File: src/rtl/rx_deserializer_if.sv
`default_nettype none
// ============================================================================
// Module   : rx_deserializer_if
// Brief    : Bundle of the strobe, control and word-output signals exchanged
//            between the bit-timing front end / consumer and rx_deserializer.
//            The master modport belongs to whoever drives the serial strobes
//            and acknowledges words; the slave modport belongs to the
//            deserializer itself.
// Revision : 1.0  initial release
// ============================================================================
interface rx_deserializer_if #(
    parameter int NUM_BITS = 8
);
    localparam int c_CNT_W = $clog2(NUM_BITS + 1);

    // Front end / consumer -> deserializer
    logic                shift_enable;
    logic                shift_stop;
    logic                serial_in;
    logic                sync_clr;
    logic                data_read;

    // Deserializer -> consumer
    logic [NUM_BITS-1:0] parallel_out;
    logic [NUM_BITS-1:0] rcv_data;
    logic                data_ready;
    logic                overrun;
    logic [c_CNT_W-1:0]  bit_count;

    modport master (
        output shift_enable,
        output shift_stop,
        output serial_in,
        output sync_clr,
        output data_read,
        input  parallel_out,
        input  rcv_data,
        input  data_ready,
        input  overrun,
        input  bit_count
    );

    modport slave (
        input  shift_enable,
        input  shift_stop,
        input  serial_in,
        input  sync_clr,
        input  data_read,
        output parallel_out,
        output rcv_data,
        output data_ready,
        output overrun,
        output bit_count
    );
endinterface
`default_nettype wire

File: src/rtl/rx_deserializer.sv
`default_nettype none
// ============================================================================
// Module   : rx_deserializer
// Brief    : Parametrised serial-to-parallel receive stage. Shifts one bit
//            per qualified strobe, counts bits, latches every complete
//            NUM_BITS word into a holding register, raises data_ready until
//            the consumer acknowledges, and flags overrun when a word lands
//            on top of an unread one.
// Revision : 1.0  initial release
// ============================================================================
module rx_deserializer #(
    parameter int   NUM_BITS  = 8,     // word width, 2..32
    parameter bit   SHIFT_MSB = 1'b0,  // 1: MSB-first line, 0: LSB-first line
    parameter logic IDLE_VAL  = 1'b1   // fill value of the shift register
) (
    input  wire logic          clk,
    input  wire logic          rst,
    rx_deserializer_if.slave   rx_bus
);
    localparam int                c_CNT_W = $clog2(NUM_BITS + 1);
    localparam logic [c_CNT_W-1:0] c_LAST = c_CNT_W'(NUM_BITS - 1);
    localparam logic [c_CNT_W-1:0] c_ONE  = c_CNT_W'(1);
    localparam logic [NUM_BITS-1:0] c_IDLE_FILL = {NUM_BITS{IDLE_VAL}};

    // ------------------------------------------------------------------------
    // State
    // ------------------------------------------------------------------------
    logic [NUM_BITS-1:0] sr_q,   sr_d;
    logic [c_CNT_W-1:0]  cnt_q,  cnt_d;
    logic [NUM_BITS-1:0] rcv_q,  rcv_d;
    logic                rdy_q,  rdy_d;
    logic                ovr_q,  ovr_d;

    // ------------------------------------------------------------------------
    // Combinational helpers
    // ------------------------------------------------------------------------
    logic                w_acc;       // this cycle's bit is accepted
    logic                w_last;      // the accepted bit would be the final one
    logic                w_done;      // a word completes on this edge
    logic                w_read;      // acknowledge that actually consumes a word
    logic [NUM_BITS-1:0] w_sr_shift;  // register contents after taking serial_in

    // A strobe counts only when not held and not being aborted.
    assign w_acc  = rx_bus.shift_enable & ~rx_bus.shift_stop & ~rx_bus.sync_clr;
    // Full-width compare so the counter can never run past NUM_BITS-1.
    assign w_last = (cnt_q == c_LAST);
    assign w_done = w_acc & w_last;
    // An acknowledge with nothing pending has no effect.
    assign w_read = rx_bus.data_read & rdy_q;

    // Shift direction is fixed at elaboration; the new bit enters at the end
    // opposite to where the first bit of the word must finally sit.
    generate
        if (SHIFT_MSB) begin : g_shift_msb_first
            assign w_sr_shift = {sr_q[NUM_BITS-2:0], rx_bus.serial_in};
        end else begin : g_shift_lsb_first
            assign w_sr_shift = {rx_bus.serial_in, sr_q[NUM_BITS-1:1]};
        end
    endgenerate

    // Shift register and bit counter next state; abort beats shifting.
    always_comb begin
        sr_d  = sr_q;
        cnt_d = cnt_q;
        if (rx_bus.sync_clr) begin
            sr_d  = c_IDLE_FILL;
            cnt_d = '0;
        end else if (w_acc) begin
            // The register is not cleared on completion: the next word simply
            // shifts over the old contents.
            sr_d  = w_sr_shift;
            cnt_d = w_last ? '0 : (cnt_q + c_ONE);
        end
    end

    // Holding register, ready and overrun next state.
    always_comb begin
        rcv_d = rcv_q;
        rdy_d = rdy_q;
        ovr_d = ovr_q;
        if (w_done) begin
            // The held word always takes the newest completed word, including
            // its final bit.
            rcv_d = w_sr_shift;
            rdy_d = 1'b1;
            // Landing on an unread, unacknowledged word is an overrun. If the
            // consumer acknowledges on this same edge nothing is lost, and the
            // overrun flag keeps its previous value.
            if (rdy_q && !rx_bus.data_read) begin
                ovr_d = 1'b1;
            end
        end else if (w_read) begin
            rdy_d = 1'b0;
            ovr_d = 1'b0;
        end
    end

    // Word-assembly state register, asynchronously returned to idle.
    always_ff @(posedge clk or posedge rst) begin
        if (rst) begin
            sr_q  <= c_IDLE_FILL;
            cnt_q <= '0;
        end else begin
            sr_q  <= sr_d;
            cnt_q <= cnt_d;
        end
    end

    // Output-word state register, asynchronously cleared.
    always_ff @(posedge clk or posedge rst) begin
        if (rst) begin
            rcv_q <= '0;
            rdy_q <= 1'b0;
            ovr_q <= 1'b0;
        end else begin
            rcv_q <= rcv_d;
            rdy_q <= rdy_d;
            ovr_q <= ovr_d;
        end
    end

    // ------------------------------------------------------------------------
    // Outputs
    // ------------------------------------------------------------------------
    assign rx_bus.parallel_out = sr_q;
    assign rx_bus.rcv_data     = rcv_q;
    assign rx_bus.data_ready   = rdy_q;
    assign rx_bus.overrun      = ovr_q;
    assign rx_bus.bit_count    = cnt_q;

endmodule
`default_nettype wire

File: src/flat_wrapper.sv
// flat-port wrapper written by rule: the top's interface ports become plain ports
module rx_deserializer_flat 
#(
    parameter int   NUM_BITS  = 8,                         
    parameter bit   SHIFT_MSB = 1'b0,                                         
    parameter logic IDLE_VAL  = 1'b1                                      
)
  (clk, rst, rx_bus_shift_enable, rx_bus_shift_stop, rx_bus_serial_in, rx_bus_sync_clr, rx_bus_data_read, rx_bus_parallel_out, rx_bus_rcv_data, rx_bus_data_ready, rx_bus_overrun, rx_bus_bit_count);
  rx_deserializer_if #(.NUM_BITS(NUM_BITS)) rx_bus_i ();
  input  wire logic clk;
  input  wire logic rst;
  input wire logic [$bits(rx_bus_i.shift_enable)-1:0] rx_bus_shift_enable;
  input wire logic [$bits(rx_bus_i.shift_stop)-1:0] rx_bus_shift_stop;
  input wire logic [$bits(rx_bus_i.serial_in)-1:0] rx_bus_serial_in;
  input wire logic [$bits(rx_bus_i.sync_clr)-1:0] rx_bus_sync_clr;
  input wire logic [$bits(rx_bus_i.data_read)-1:0] rx_bus_data_read;
  output wire logic [$bits(rx_bus_i.parallel_out)-1:0] rx_bus_parallel_out;
  output wire logic [$bits(rx_bus_i.rcv_data)-1:0] rx_bus_rcv_data;
  output wire logic [$bits(rx_bus_i.data_ready)-1:0] rx_bus_data_ready;
  output wire logic [$bits(rx_bus_i.overrun)-1:0] rx_bus_overrun;
  output wire logic [$bits(rx_bus_i.bit_count)-1:0] rx_bus_bit_count;
  assign rx_bus_i.shift_enable = rx_bus_shift_enable;
  assign rx_bus_i.shift_stop = rx_bus_shift_stop;
  assign rx_bus_i.serial_in = rx_bus_serial_in;
  assign rx_bus_i.sync_clr = rx_bus_sync_clr;
  assign rx_bus_i.data_read = rx_bus_data_read;
  assign rx_bus_parallel_out = rx_bus_i.parallel_out;
  assign rx_bus_rcv_data = rx_bus_i.rcv_data;
  assign rx_bus_data_ready = rx_bus_i.data_ready;
  assign rx_bus_overrun = rx_bus_i.overrun;
  assign rx_bus_bit_count = rx_bus_i.bit_count;
  rx_deserializer #(.NUM_BITS(NUM_BITS), .SHIFT_MSB(SHIFT_MSB), .IDLE_VAL(IDLE_VAL)) u_core (.clk(clk), .rst(rst), .rx_bus(rx_bus_i));
endmodule
File: config.mk
export PLATFORM = ihp-sg13g2
export DESIGN_NAME = rx_deserializer_flat
export DESIGN_NICKNAME = d
export VERILOG_FILES = /design/src/rtl/rx_deserializer_if.sv /design/src/rtl/rx_deserializer.sv /design/src/flat_wrapper.sv
export SDC_FILE = /design/constraint.sdc
export NUM_CORES = 1
export LEC_CHECK = 0
export BUFFER_PORTS_ARGS = -buffer_cell sg13g2_buf_2
export CAP_MARGIN = 10
export CELL_PAD_IN_SITES_DETAIL_PLACEMENT = 1
export CELL_PAD_IN_SITES_GLOBAL_PLACEMENT = 2
export CORE_MARGIN = 20
export CORE_UTILIZATION = 35
export CTS_BUF_LIST = sg13g2_buf_4 sg13g2_buf_8
export DETAILED_ROUTE_END_ITERATION = 8
export GPL_ROUTABILITY_DRIVEN = 0
export HOLD_SLACK_MARGIN = 0.08
export PLACE_DENSITY_LB_ADDON = 0.12
export REMOVE_ABC_BUFFERS = 1
export SLEW_MARGIN = 15
export SYNTH_ARGS = -nofsm -noshare
export SYNTH_HDL_FRONTEND = slang
export SYNTH_SLANG_ARGS = --single-unit
File: constraint.sdc
create_clock -name clk -period 2.41 [get_ports clk]
set_clock_uncertainty 0.1 [all_clocks]
set_input_delay 0.1205 -clock clk [delete_from_list [all_inputs] [get_ports clk]]
set_output_delay 0.1205 -clock clk [all_outputs]
set_load 0.05 [all_outputs]
# --- Yosys cells after proc, flatten, opt, wreduce, memory -nomap -nowiden ---
# Index checks and enable logic that the tools add are counted.
totals:
  register_bits: 22
  latchBits: 0
  ramBits: 0
  mem_bits_ro: 0
  mem_count: 0
classes:
  add_sub_neg: 1
  multipliers: 0
  n_div: 0
  magnitude_cmp: 0
  eq_ne: 2
  n_shift: 0
  n_mux: 9
  bitwise: 6
  n_reduce_logical: 5
op_table:
  columns: ["op", "n"]
  rows:
  - ["$mux 8", 2]
  - ["$mux 4", 3]
  - ["$add 4x1->4 const B", 1]
  - ["$and 1x1->1", 4]
  - ["$eq 4x3->1 const B", 1]
  - ["$mux 1", 4]
  - ["$reduce_bool 2->1", 2]
  - ["$ne 2x2->1 const B", 1]
  - ["$not 1->1", 2]
  - ["$reduce_and 2->1", 1]
  - ["$logic_and 1x1->1", 1]
  - ["$logic_not 1->1", 1]

# --- Logic depth before layout (Yosys ltp) ---
# Gate-level depths: netlist of run 1.
logic_depth:
  depth_word: 6
  depth_mapped: 5
  depth_no_buf: 3

# --- Worst setup path after synthesis of run 1 ---
# No wires, ideal clock.
synth_path:
  path_kind: "flip-flop to flip-flop"
  from: "register u_core.cnt_q[0], in the netlist u_core.rx_bus.bit_count[0]"
  to: "register u_core.rcv_q[0], in the netlist u_core.rx_bus.rcv_data[0]"
  setup_time_ns: 0.121
  arrival_ns: 0.849
  required_time_ns: 2.189
  path_slack_ns: 1.340
  stages_incl_launch_ff: 5
  path_buffers: 1
  path_cell_list: "dfrbpq_1 and2_1 nand4_1 buf_4 mux2_1"
synth_via:
  elab_chain_len: 2
synth_lines:
  columns: ["element", "line", "source"]
  rows:
  - ["start, declared", "rx_deserializer.sv:29", "logic [c_CNT_W-1:0] cnt_q, cnt_d;"]
  - ["start signal, assigned", "rx_deserializer.sv:105", "cnt_q <= cnt_d;"]
  - ["$eq 4x3->1", "rx_deserializer.sv:46", "assign w_last = (cnt_q == c_LAST);"]
  - ["$and 1x1->1", "rx_deserializer.sv:47", "assign w_done = w_acc & w_last;"]
  - ["end signal, assigned", "rx_deserializer.sv:116", "rcv_q <= rcv_d;"]
  - ["end, declared", "rx_deserializer.sv:30", "logic [NUM_BITS-1:0] rcv_q, rcv_d;"]
# No other way between the ends.
# A chain may end at the register's enable or synchronous reset.

# --- Worst setup path in the final report of run 1 ---
layout_path:
  from: "input rx_bus_sync_clr"
  to: "register u_core.rcv_q[4], in the netlist u_core.rx_bus.rcv_data[4]"
layout_via:
  elab_chain_len: 3
layout_lines:
  columns: ["element", "line", "source"]
  rows:
  - ["start, declared", "flat_wrapper.sv:15", "input wire logic [$bits(rx_bus_i.sync_clr)-1:0] rx_bus_sync_clr;"]
  - ["$not 1->1", "rx_deserializer.sv:44", "assign w_acc = rx_bus.shift_enable & ~rx_bus.shift_stop & ~rx_bus.sync_clr;"]
  - ["$and 1x1->1", "rx_deserializer.sv:44", null]
  - ["$and 1x1->1", "rx_deserializer.sv:47", null]
# No other way between the ends.

==> impl_metrics.tcl, run 1 <==
set metrics [dict create \
    status "finished, final reports clean" \
    min_from "rx_bus_shift_stop" \
    synth_compound_gate_area_share_pct 6.61 \
    globalRoutemetal3Util_pct 6.03 \
    insertion_delay_ns 0.18 \
    final_cell_mix "buf_2, dfrbpq_1, nand2_1" \
    hold_violations 0 \
    cts_tree "done" \
    rows 17 \
    die-area_um2 12200 \
    preCtsSetupSlack_ns 1.07 \
    ys_seq_elements 22 \
    crit_slowest_cell "nand4_1" \
    num_vias 688 \
    cts_root_buffer "buf_4" \
    grt_pass1_wl_mm 4.98 \
    numPortBuffers 28 \
    tapCellCount 0 \
    final.period_utilization_pct 59.6 \
    synthCells 88 \
    placed_cell_area_um2 1980 \
    power.leakage_nw 149 \
    layout_setup_ws_ns 0.974 \
    ir_worst_vdd_mv 2.21 \
    crit_required_ns 2.38 \
    area_growth_pct 22.2 \
    vias_per_cell 5.33 \
    cts_max_level 2 \
    cp_top_family "buffers and inverters" \
    die-height_um 110 \
    drt_iter0_markers 30 \
    grt.busiest_layer "Metal2" \
    hpwl_mm 2.47 \
    ys_types 19 \
    grt_max_degree 9 \
    switching_power_mw 0.0989 \
    r2r-start "u_core.rx_bus.bit_count[0]" \
    max_cap_viol_count 0 \
    period_minus_slack_ns 1.44 \
    register_area_um2 1080 \
    hold_class "primary input to flop" \
    worstSetupEndpointType "flop" \
    seqPwrFrac_pct 72.5 \
    worstPathBufferInverterCount 3 \
    syn_area_um2 1730 \
    routedWlPerCell_um 23.8 \
    antenna_found_initial 0 \
    clockPowerShare_pct 22.8 \
    timing.setup.critical_path_class "primary input to flop" \
    whs_path_depth 4 \
    fanout_violations 0 \
    yosys.area_share.simple_pct 13.7 \
    multi_input_area_um2 544 \
    start_util_pct 38.4 \
    path_cells "dlygate4sd3_1 -> buf_2 -> nor2_1 -> nand4_1 -> buf_1 -> mux2_1" \
    synth_comb_area_leader "simple AND/OR/NAND/NOR gates" \
    yosys_warnings 1 \
    final_common_cell "buf_2" \
    cp.depth 6 \
    cts_num_sinks 22 \
    drv_slew 0 \
    internal-power_mw 0.588 \
    relSlewSlack_pct 84.1 \
    power_density_nw_per_um2 325 \
    ios 29 \
    cts.clk_slew.worst_paths_ns 0.04 \
    drtPass1Iterations 4 \
    crit_fanout 6 \
    crit_path_start "rx_bus_sync_clr" \
    netSwitchingFraction_pct 14.4 \
    setup_tns_ns 0 \
    coreArea_um2 4500 \
    rr_worst_depth 4 \
    drive_above_1_share_pct 26.4 \
    grt_pass1_vias 775 \
    synth_mux_area_share_pct 9.44 \
    final_nets 136 \
    final_util_pct 46.9 \
    drc 0 \
    drt-total-wl_mm 3.07 \
    grt_overflow_total 0 \
    final_area_um2 2110 \
    grt_use_metal2_pct 9.54 \
    numCtsBuffers 5 \
    diodes 0 \
    rsz0062_at_grt "no" \
    clk_path_buf_depth 2 \
    setup_viol 0 \
    fmax_mhz 696 \
    ant_nets 0 \
    cp-start-kind "primary input" \
    synth_xor_area_share_pct 1.68 \
    grt_use_total_pct 3.78 \
    die_w_um 110 \
    p_comb_share_pct 4.7 \
    syn_avg_cell_area_um2 19.6 \
    fillerInstances 301 \
    ys_seq_area_share_pct 62.3 \
    arrival_ns 1.41 \
    slowest_delay_ns 0.37 \
    metal4_usage_pct 0 \
    cts_resized 0 \
    worst_slew_pin_slew_ns 0.400 \
]
==> sequential cells by signal (all words and copies together), names as in the netlist <==
name                        flops
u_core.rx_bus.parallel_out      8
u_core.rx_bus.rcv_data          8
u_core.rx_bus.bit_count         4
u_core.rx_bus.data_ready        1
u_core.rx_bus.overrun           1
==> cell usage after synthesis (all sizes together) <==
cell type / count / area share [%]
o21ai: 1 / 0.52
and2: 1 / 0.52
a21oi: 9 / 4.7
mux2: 9 / 9.4
nor2: 5 / 2.1
buf: 4 / 3.0
a21o: 1 / 0.73
a22oi: 1 / 0.63
xnor2: 1 / 0.84
nand2: 16 / 6.7
dfrbpq: 22 / 62
xor2: 1 / 0.84
inv: 10 / 3.1
nor2b: 1 / 0.73
nand2b: 3 / 1.6
nand4: 1 / 0.63
nand3b: 2 / 1.5
==> worst reg2reg max path: stages (launching register included) <==
cell and delay [ns]:
dfrbpq_1 0.23, and2_1 0.12, nand4_1 0.35, buf_1 0.23
mux2_1 0.16
==> metal layers <==
| layer | vias to the layer above | wire length, µm |
|---|---|---|
| Metal1 | 379 | - |
| Metal2 | 304 | 1630 |
| Metal3 | 5 | 1390 |
| Metal4 | 0 | 42 |
| Metal5 | - | 0 |
==> what timing repair did <==
action / 4_1_cts / 5_1_grt
hold buffers: 3 / 0
hold endpoints to repair: 8 / 0
setup buffers: 0 / 0
==> kinds of logic (layout without fill, tap and decap cells) <==
kind of cell | after synthesis | in the layout
xor gates and xnor gates | 2 | 2
buffers and inverters | 14 | 55
DFF | 22 | 22
AOI/OAI and AO/OA | 12 | 12
and+or+nand+nor | 29 | 29
muxes | 9 | 9
==> final timing paths <==
path / endpoint / slack, ns
max: u_core.rx_bus.rcv_data[4] / 0.97
min: u_core.rx_bus.bit_count[2] / 0.09
max reg2reg: u_core.rx_bus.rcv_data[4] / 1.10
min reg2reg: u_core.rx_bus.parallel_out[6] / 0.19
max in group asynchronous: u_core.rx_bus.parallel_out[4] / 1.60
min in group asynchronous: u_core.rx_bus.parallel_out[7] / 0.15
==> per-stage QoR <==
stage	hold WS, ns	std cells	total power, mW
after floorplan	0.0732	84	0.521
after global placement	0.175	119	0.534
after detailed placement	0.188	119	0.535
after CTS	0.0811	129	0.692
after global routing	0.104	129	0.707
final	0.0867	129	0.687
==> power by group through the flow <==
stage	clock (mW)	sequential [mW]	combinational [mW]
2_1_floorplan	0	0.507	0.0132
3_3_place_gp	0	0.504	0.0296
3_5_place_dp	0	0.504	0.0300
4_1_cts	0.161	0.498	0.0331
5_1_grt	0.174	0.498	0.0356
6_report	0.156	0.498	0.0323
==> layout make-up <==
class	count	share of cell area [%]
Sequential cell	22	51.0
Multi-Input combinational cell	52	25.8
Timing Repair Buffer	38	16.7
Clock buffer	5	3.43
Inverter	10	2.58
Clock inverter	2	0.515
Note: power is estimated with default switching activity, not from simulation.
==> run 2: changes to the inputs <==
==> constraint.sdc (replaced) <==
create_clock -name clk -period 1.45 [get_ports clk]
set_clock_uncertainty 0.1 [all_clocks]
set_input_delay 0.0725 -clock clk [delete_from_list [all_inputs] [get_ports clk]]
set_output_delay 0.0725 -clock clk [all_outputs]
set_load 0.05 [all_outputs]
==> run 2 against run 1 <==
Compared with the run above: worst hold slack gained 0.066 ns; total power grew 67%; via count grew 0.15%; flip-flop and latch count is the same; largest power group unchanged; highest routed layer unchanged; sequential power grew 66%.
==> impl_metrics.tcl, run 2 (synthesized netlist as in run 1, its figures left out) <==
set metrics [dict create \
    status "finished, final reports clean" \
    preCtsSetupSlack_ns 0.400 \
    drtPass1Iterations 2 \
    grt_use_total_pct 3.88 \
    multi_input_area_um2 544 \
    grt_pass1_wl_mm 4.98 \
    clockPowerShare_pct 22.7 \
    final_common_cell "buf_2" \
    grt.busiest_layer "Metal2" \
    hold_violations 0 \
    diodes 0 \
    fanout_violations 0 \
    vias_per_cell 5.22 \
    globalRoutemetal3Util_pct 6.09 \
    rsz0062_at_grt "no" \
    switching_power_mw 0.164 \
    cts_max_level 2 \
    grt_pass1_vias 768 \
    ios 29 \
    ant_nets 0 \
    internal-power_mw 0.980 \
    grt_max_degree 9 \
    drv_slew 0 \
    rr_worst_depth 4 \
    cts_root_buffer "buf_4" \
    final_util_pct 48.0 \
    relSlewSlack_pct 90.8 \
    num_vias 689 \
    netSwitchingFraction_pct 14.4 \
    cts_resized 0 \
    tapCellCount 0 \
    grt_use_metal2_pct 9.94 \
    drt-total-wl_mm 3.16 \
    drive_above_1_share_pct 25.8 \
    cp-start-kind "primary input" \
    clk_path_buf_depth 2 \
    hold_class "primary input to asynchronous set/reset pin" \
    drt_iter0_markers 13 \
    worstSetupEndpointType "flop" \
    seqPwrFrac_pct 72.4 \
    setup_tns_ns 0 \
    numCtsBuffers 5 \
    register_area_um2 1080 \
    cts.clk_slew.worst_paths_ns 0.04 \
    cts_setup_buffers 0 \
    ir_worst_vdd_mv 4.25 \
    start_util_pct 38.4 \
    power.leakage_nw 145 \
    coreArea_um2 4500 \
    power_density_nw_per_um2 529 \
    period_minus_slack_ns 1.31 \
    final_nets 139 \
    max_cap_viol_count 0 \
    hpwl_mm 2.46 \
    insertion_delay_ns 0.19 \
    grt_overflow_total 0 \
    die-area_um2 12200 \
    setup_viol 0 \
    rows 17 \
    final_cell_mix "buf_2, dfrbpq_1, nand2_1" \
    die-height_um 110 \
    fillerInstances 304 \
    drc 0 \
    final.period_utilization_pct 90.1 \
    fmax_mhz 765 \
    worst_slew_pin_slew_ns 0.230 \
    crit_required_ns 1.42 \
    cts_tree "done" \
    p_comb_share_pct 4.9 \
    die_w_um 110 \
    metal4_usage_pct 0 \
    area_growth_pct 25.1 \
    arrival_ns 1.28 \
    routedWlPerCell_um 23.9 \
    crit_fanout 4 \
    cts_num_sinks 22 \
    antenna_found_initial 0 \
    layout_setup_ws_ns 0.144 \
    timing.setup.critical_path_class "primary input to flop" \
    numPortBuffers 28 \
]
==> run 2: repair_timing <==
item                                    4_1_cts  5_1_grt
hold buffers                                  6        0
endpoints found under the hold margin         8        0
endpoints found under the setup margin        0        0
==> run 2: final cells by class <==
| type | count | share of cell area [%] |
|---|---|---|
| Inverter | 10 | 2.52 |
| Clock inverter | 2 | 0.503 |
| Sequential cell | 22 | 49.8 |
| Multi-Input combinational cell | 52 | 25.2 |
| Clock buffer | 5 | 3.36 |
| Timing Repair Buffer | 41 | 18.6 |
==> run 2: layer usage <==
| metal | routed length (µm) | up-vias |
|---|---|---|
| Metal1 | - | 389 |
| Metal2 | 1700 | 298 |
| Metal3 | 1430 | 2 |
| Metal4 | 21 | 0 |
| Metal5 | 0 | - |
==> run 2: worst paths after layout <==
kind / slack (ns) / startpoint / endpoint
max in group asynchronous: 0.80 / rst / u_core.rx_bus.overrun
max: 0.14 / rx_bus_shift_stop / u_core.rx_bus.bit_count[2]
min: 0.15 / rst / u_core.rx_bus.bit_count[3]
min reg2reg: 0.20 / u_core.rx_bus.bit_count[3] / u_core.rx_bus.bit_count[3]
min in group clk: 0.20 / u_core.rx_bus.bit_count[3] / u_core.rx_bus.bit_count[3]
max reg2reg: 0.33 / u_core.rx_bus.bit_count[0] / u_core.rx_bus.bit_count[2]
==> run 2: power by group through the flow <==
stage	combinational [mW]	clock (mW)	sequential [mW]
2_1_floorplan	0.0220	0	0.843
3_3_place_gp	0.0484	0	0.838
3_5_place_dp	0.0494	0	0.838
4_1_cts	0.0578	0.272	0.827
5_1_grt	0.0620	0.289	0.827
6_report	0.0566	0.259	0.828
==> run 2: critical path: stages <==
cell	delay (ns)
dlygate4sd3_1	0.36
buf_2	0.09
nand2b_1	0.16
o21ai_1	0.12
a21oi_1	0.08
dlygate4sd3_1	0.39
==> run 2: per-stage QoR <==
stage / instances / hold slack, ns / total power [mW] / instance area (µm²)
2_1_floorplan: 84 / 0.0252 / 0.865 / 1680
3_3_place_gp: 119 / 0.131 / 0.886 / 1980
3_5_place_dp: 119 / 0.140 / 0.888 / 1980
4_1_cts: 132 / 0.156 / 1.16 / 2160
5_1_grt: 132 / 0.155 / 1.18 / 2160
6_report: 132 / 0.153 / 1.14 / 2160
==> run 3: changes to the inputs <==
--- a/config.mk
+++ b/config.mk
@@ -5,12 +5,13 @@
 export SDC_FILE = /design/constraint.sdc
 export NUM_CORES = 1
 export LEC_CHECK = 0
+export ABC_AREA = 1
 export BUFFER_PORTS_ARGS = -buffer_cell sg13g2_buf_2
 export CAP_MARGIN = 10
 export CELL_PAD_IN_SITES_DETAIL_PLACEMENT = 1
 export CELL_PAD_IN_SITES_GLOBAL_PLACEMENT = 2
 export CORE_MARGIN = 20
-export CORE_UTILIZATION = 35
+export CORE_UTILIZATION = 34
 export CTS_BUF_LIST = sg13g2_buf_4 sg13g2_buf_8
 export DETAILED_ROUTE_END_ITERATION = 8
 export GPL_ROUTABILITY_DRIVEN = 0
==> constraint.sdc (replaced) <==
create_clock -name clk -period 1.45 [get_ports clk]
set_clock_uncertainty 0.1 [all_clocks]
set_input_delay 0.0725 -clock clk [delete_from_list [all_inputs] [get_ports clk]]
set_output_delay 0.0725 -clock clk [all_outputs]
set_load 0.005 [all_outputs]
==> run 3 against run 2 <==
Compared with the run above: global-route usage rose by 0.42 points; sequential power rose by 7.4%; first-iteration DRC count rose to 3.2 times the previous value; final area rose by 1.3%; largest power group unchanged.
==> impl_metrics.tcl, run 3 <==
set metrics [dict create \
    status "finished, final reports clean" \
    die-area_um2 12600 \
    drt_iter0_markers 42 \
    syn_area_um2 1770 \
    ys_seq_area_share_pct 60.9 \
    numPortBuffers 28 \
    clk_path_buf_depth 2 \
    hold_violations 0 \
    rows 18 \
    yosys_warnings 1 \
    timing.setup.critical_path_class "primary input to flop" \
    yosysTopAreaCell "dfrbpq_1" \
    r2r_slack_ns 0.48 \
    period_minus_slack_ns 1.07 \
    setup_tns_ns 0 \
    insertion_delay_ns 0.19 \
    cts.clk_slew.worst_paths_ns 0.05 \
    antenna_found_initial 0 \
    fanout_violations 0 \
    hold_class "primary input to flop" \
    synth.area.top_cells "dfrbpq_1, nand2_1, o21ai_1" \
    grt_max_degree 9 \
    r2r_end "u_core.rx_bus.rcv_data[1]" \
    cts_num_sinks 22 \
    final_area_um2 2190 \
    ant_nets 0 \
    cts_max_level 2 \
    numCtsBuffers 5 \
    fmax_mhz 931 \
    drive_above_1_share_pct 30.9 \
    num_vias 784 \
    area_growth_pct 23.9 \
    drv_slew 0 \
    cts_tree "done" \
    p_total_mw 1.25 \
    relSlewSlack_pct 91.1 \
    arrival_ns 1.05 \
    r2r-start "u_core.rx_bus.bit_count[0]" \
    grt_use_total_pct 4.31 \
    ios 29 \
    power_density_nw_per_um2 569 \
    hpwl_mm 2.72 \
    crit_required_ns 1.42 \
    grt_pass1_vias 901 \
    ys_top_cells_by_count "nand2_1, dfrbpq_1, inv_1, o21ai_1" \
    rr_worst_depth 5 \
    drtPass1Iterations 2 \
    worstSetupEndpointType "flop" \
    routedWlPerCell_um 22.8 \
    worst_slew_pin_slew_ns 0.224 \
    ys.flop_type "dfrbpq_1" \
    power.leakage_nw 163 \
    die_w_um 112 \
    cts_root_buffer "buf_4" \
    die-height_um 112 \
    synthCells 108 \
    final_common_cell "nand2_1" \
    crit_fanout 6 \
    placed_cell_area_um2 2040 \
    final_cell_mix "nand2_1, buf_2, dfrbpq_1" \
    grt_pass1_wl_mm 5.67 \
    synth.most_common_cell "nand2_1" \
    drt-total-wl_mm 3.47 \
    grt_overflow_total 0 \
    tapCellCount 0 \
    setup_viol 0 \
    netlist.area_leader.share_pct 60.9 \
    final_util_pct 45.0 \
    syn_avg_cell_area_um2 16.4 \
    drc 0 \
    vias_per_cell 5.16 \
    crit_path_start "rx_bus_shift_stop" \
    ys_types 14 \
    coreArea_um2 4870 \
    ir_worst_vdd_mv 3.77 \
    ys_seq_elements 22 \
    critPathCapture "u_core.rx_bus.bit_count[2]" \
    diodes 0 \
    final_nets 159 \
    start_util_pct 36.4 \
    rsz0062_at_grt "no" \
    final.period_utilization_pct 74.1 \
    max_cap_viol_count 0 \
    cts_setup_buffers 0 \
    cp-start-kind "primary input" \
]
-- run 3: cell count changes after synthesis, moves of 3 or more --
cell / change
nand2_1: +20
a21oi_1: -6
nor2_2: +4
inv_2: +3
nand2_2: +5
inv_1: +3
mux2_1: -9
o21ai_1: +10
-- run 3: worst min-delay path by stage --
stage / start / cells after the start / end
floorplan: rx_bus_data_read / 1 / u_core.rx_bus.data_ready
global route: rx_bus_shift_enable / 7 / u_core.rx_bus.rcv_data[0]
CTS: rx_bus_shift_enable / 7 / u_core.rx_bus.rcv_data[0]
global placement: rx_bus_data_read / 2 / u_core.rx_bus.data_ready
detailed placement: rx_bus_data_read / 2 / u_core.rx_bus.data_ready
finish: rx_bus_shift_enable / 7 / u_core.rx_bus.rcv_data[0]
-- run 3: cells by family (layout without fill, tap and decap cells) --
logic type      after synthesis  after routing  synth area share (%)
flops                        22             22                  60.9
compound gates               14             14                  7.18
simple gates                 55             55                  25.3
buf+inv                      17             61                  6.56
-- run 3: timing repair --
action	4_1_cts	5_1_grt
endpoints found under the hold margin	11	0
gates resized for setup	0	0
hold buffers	4	0
-- run 3: power breakdown --
group	total, mW	switching [mW]	internal (mW)
Combinational	0.0921	0.0471	0.0450
Sequential	0.889	0.0221	0.866
Clock	0.266	0.134	0.131
Total	1.25	0.203	1.04
-- run 3: area by class of cell --
cell class | instances | area [µm²]
multi-input combinational | 69 | 575
inverter | 16 | 92.5
sequential | 22 | 1080
clock inverter | 2 | 10.9
timing repair buffer | 38 | 363
clock buffer | 5 | 72.6
fill | 355 | 2670
-- run 3: stage by stage --
| step | hold slack [ns] | setup WS [ns] | instances |
|---|---|---|---|
| 2_1_floorplan | 0.0540 | 0.673 | 107 |
| 3_3_place_gp | 0.135 | 0.498 | 141 |
| 3_5_place_dp | 0.137 | 0.482 | 141 |
| 4_1_cts | 0.0867 | 0.375 | 152 |
| 5_1_grt | 0.0947 | 0.295 | 152 |
| 6_report | 0.0926 | 0.376 | 152 |
-- run 3: per-layer routing --
| metal | vias to the layer above | global-route usage, % | wire [µm] |
|---|---|---|---|
| Metal3 | 2 | 7.01 | 1670 |
| Metal4 | 0 | 0 | 10 |
| Metal5 | - | 0 | 0 |
| Metal1 | 433 | - | - |
| Metal2 | 349 | 10.7 | 1790 |
-- run 3: critical path: stages --
cell	delay, ns
dlygate4sd3_1	0.36
buf_2	0.09
inv_2	0.03
nand2_2	0.08
nand2_2	0.10
buf_1	0.17
a21oi_1	0.09
nor2_1	0.06
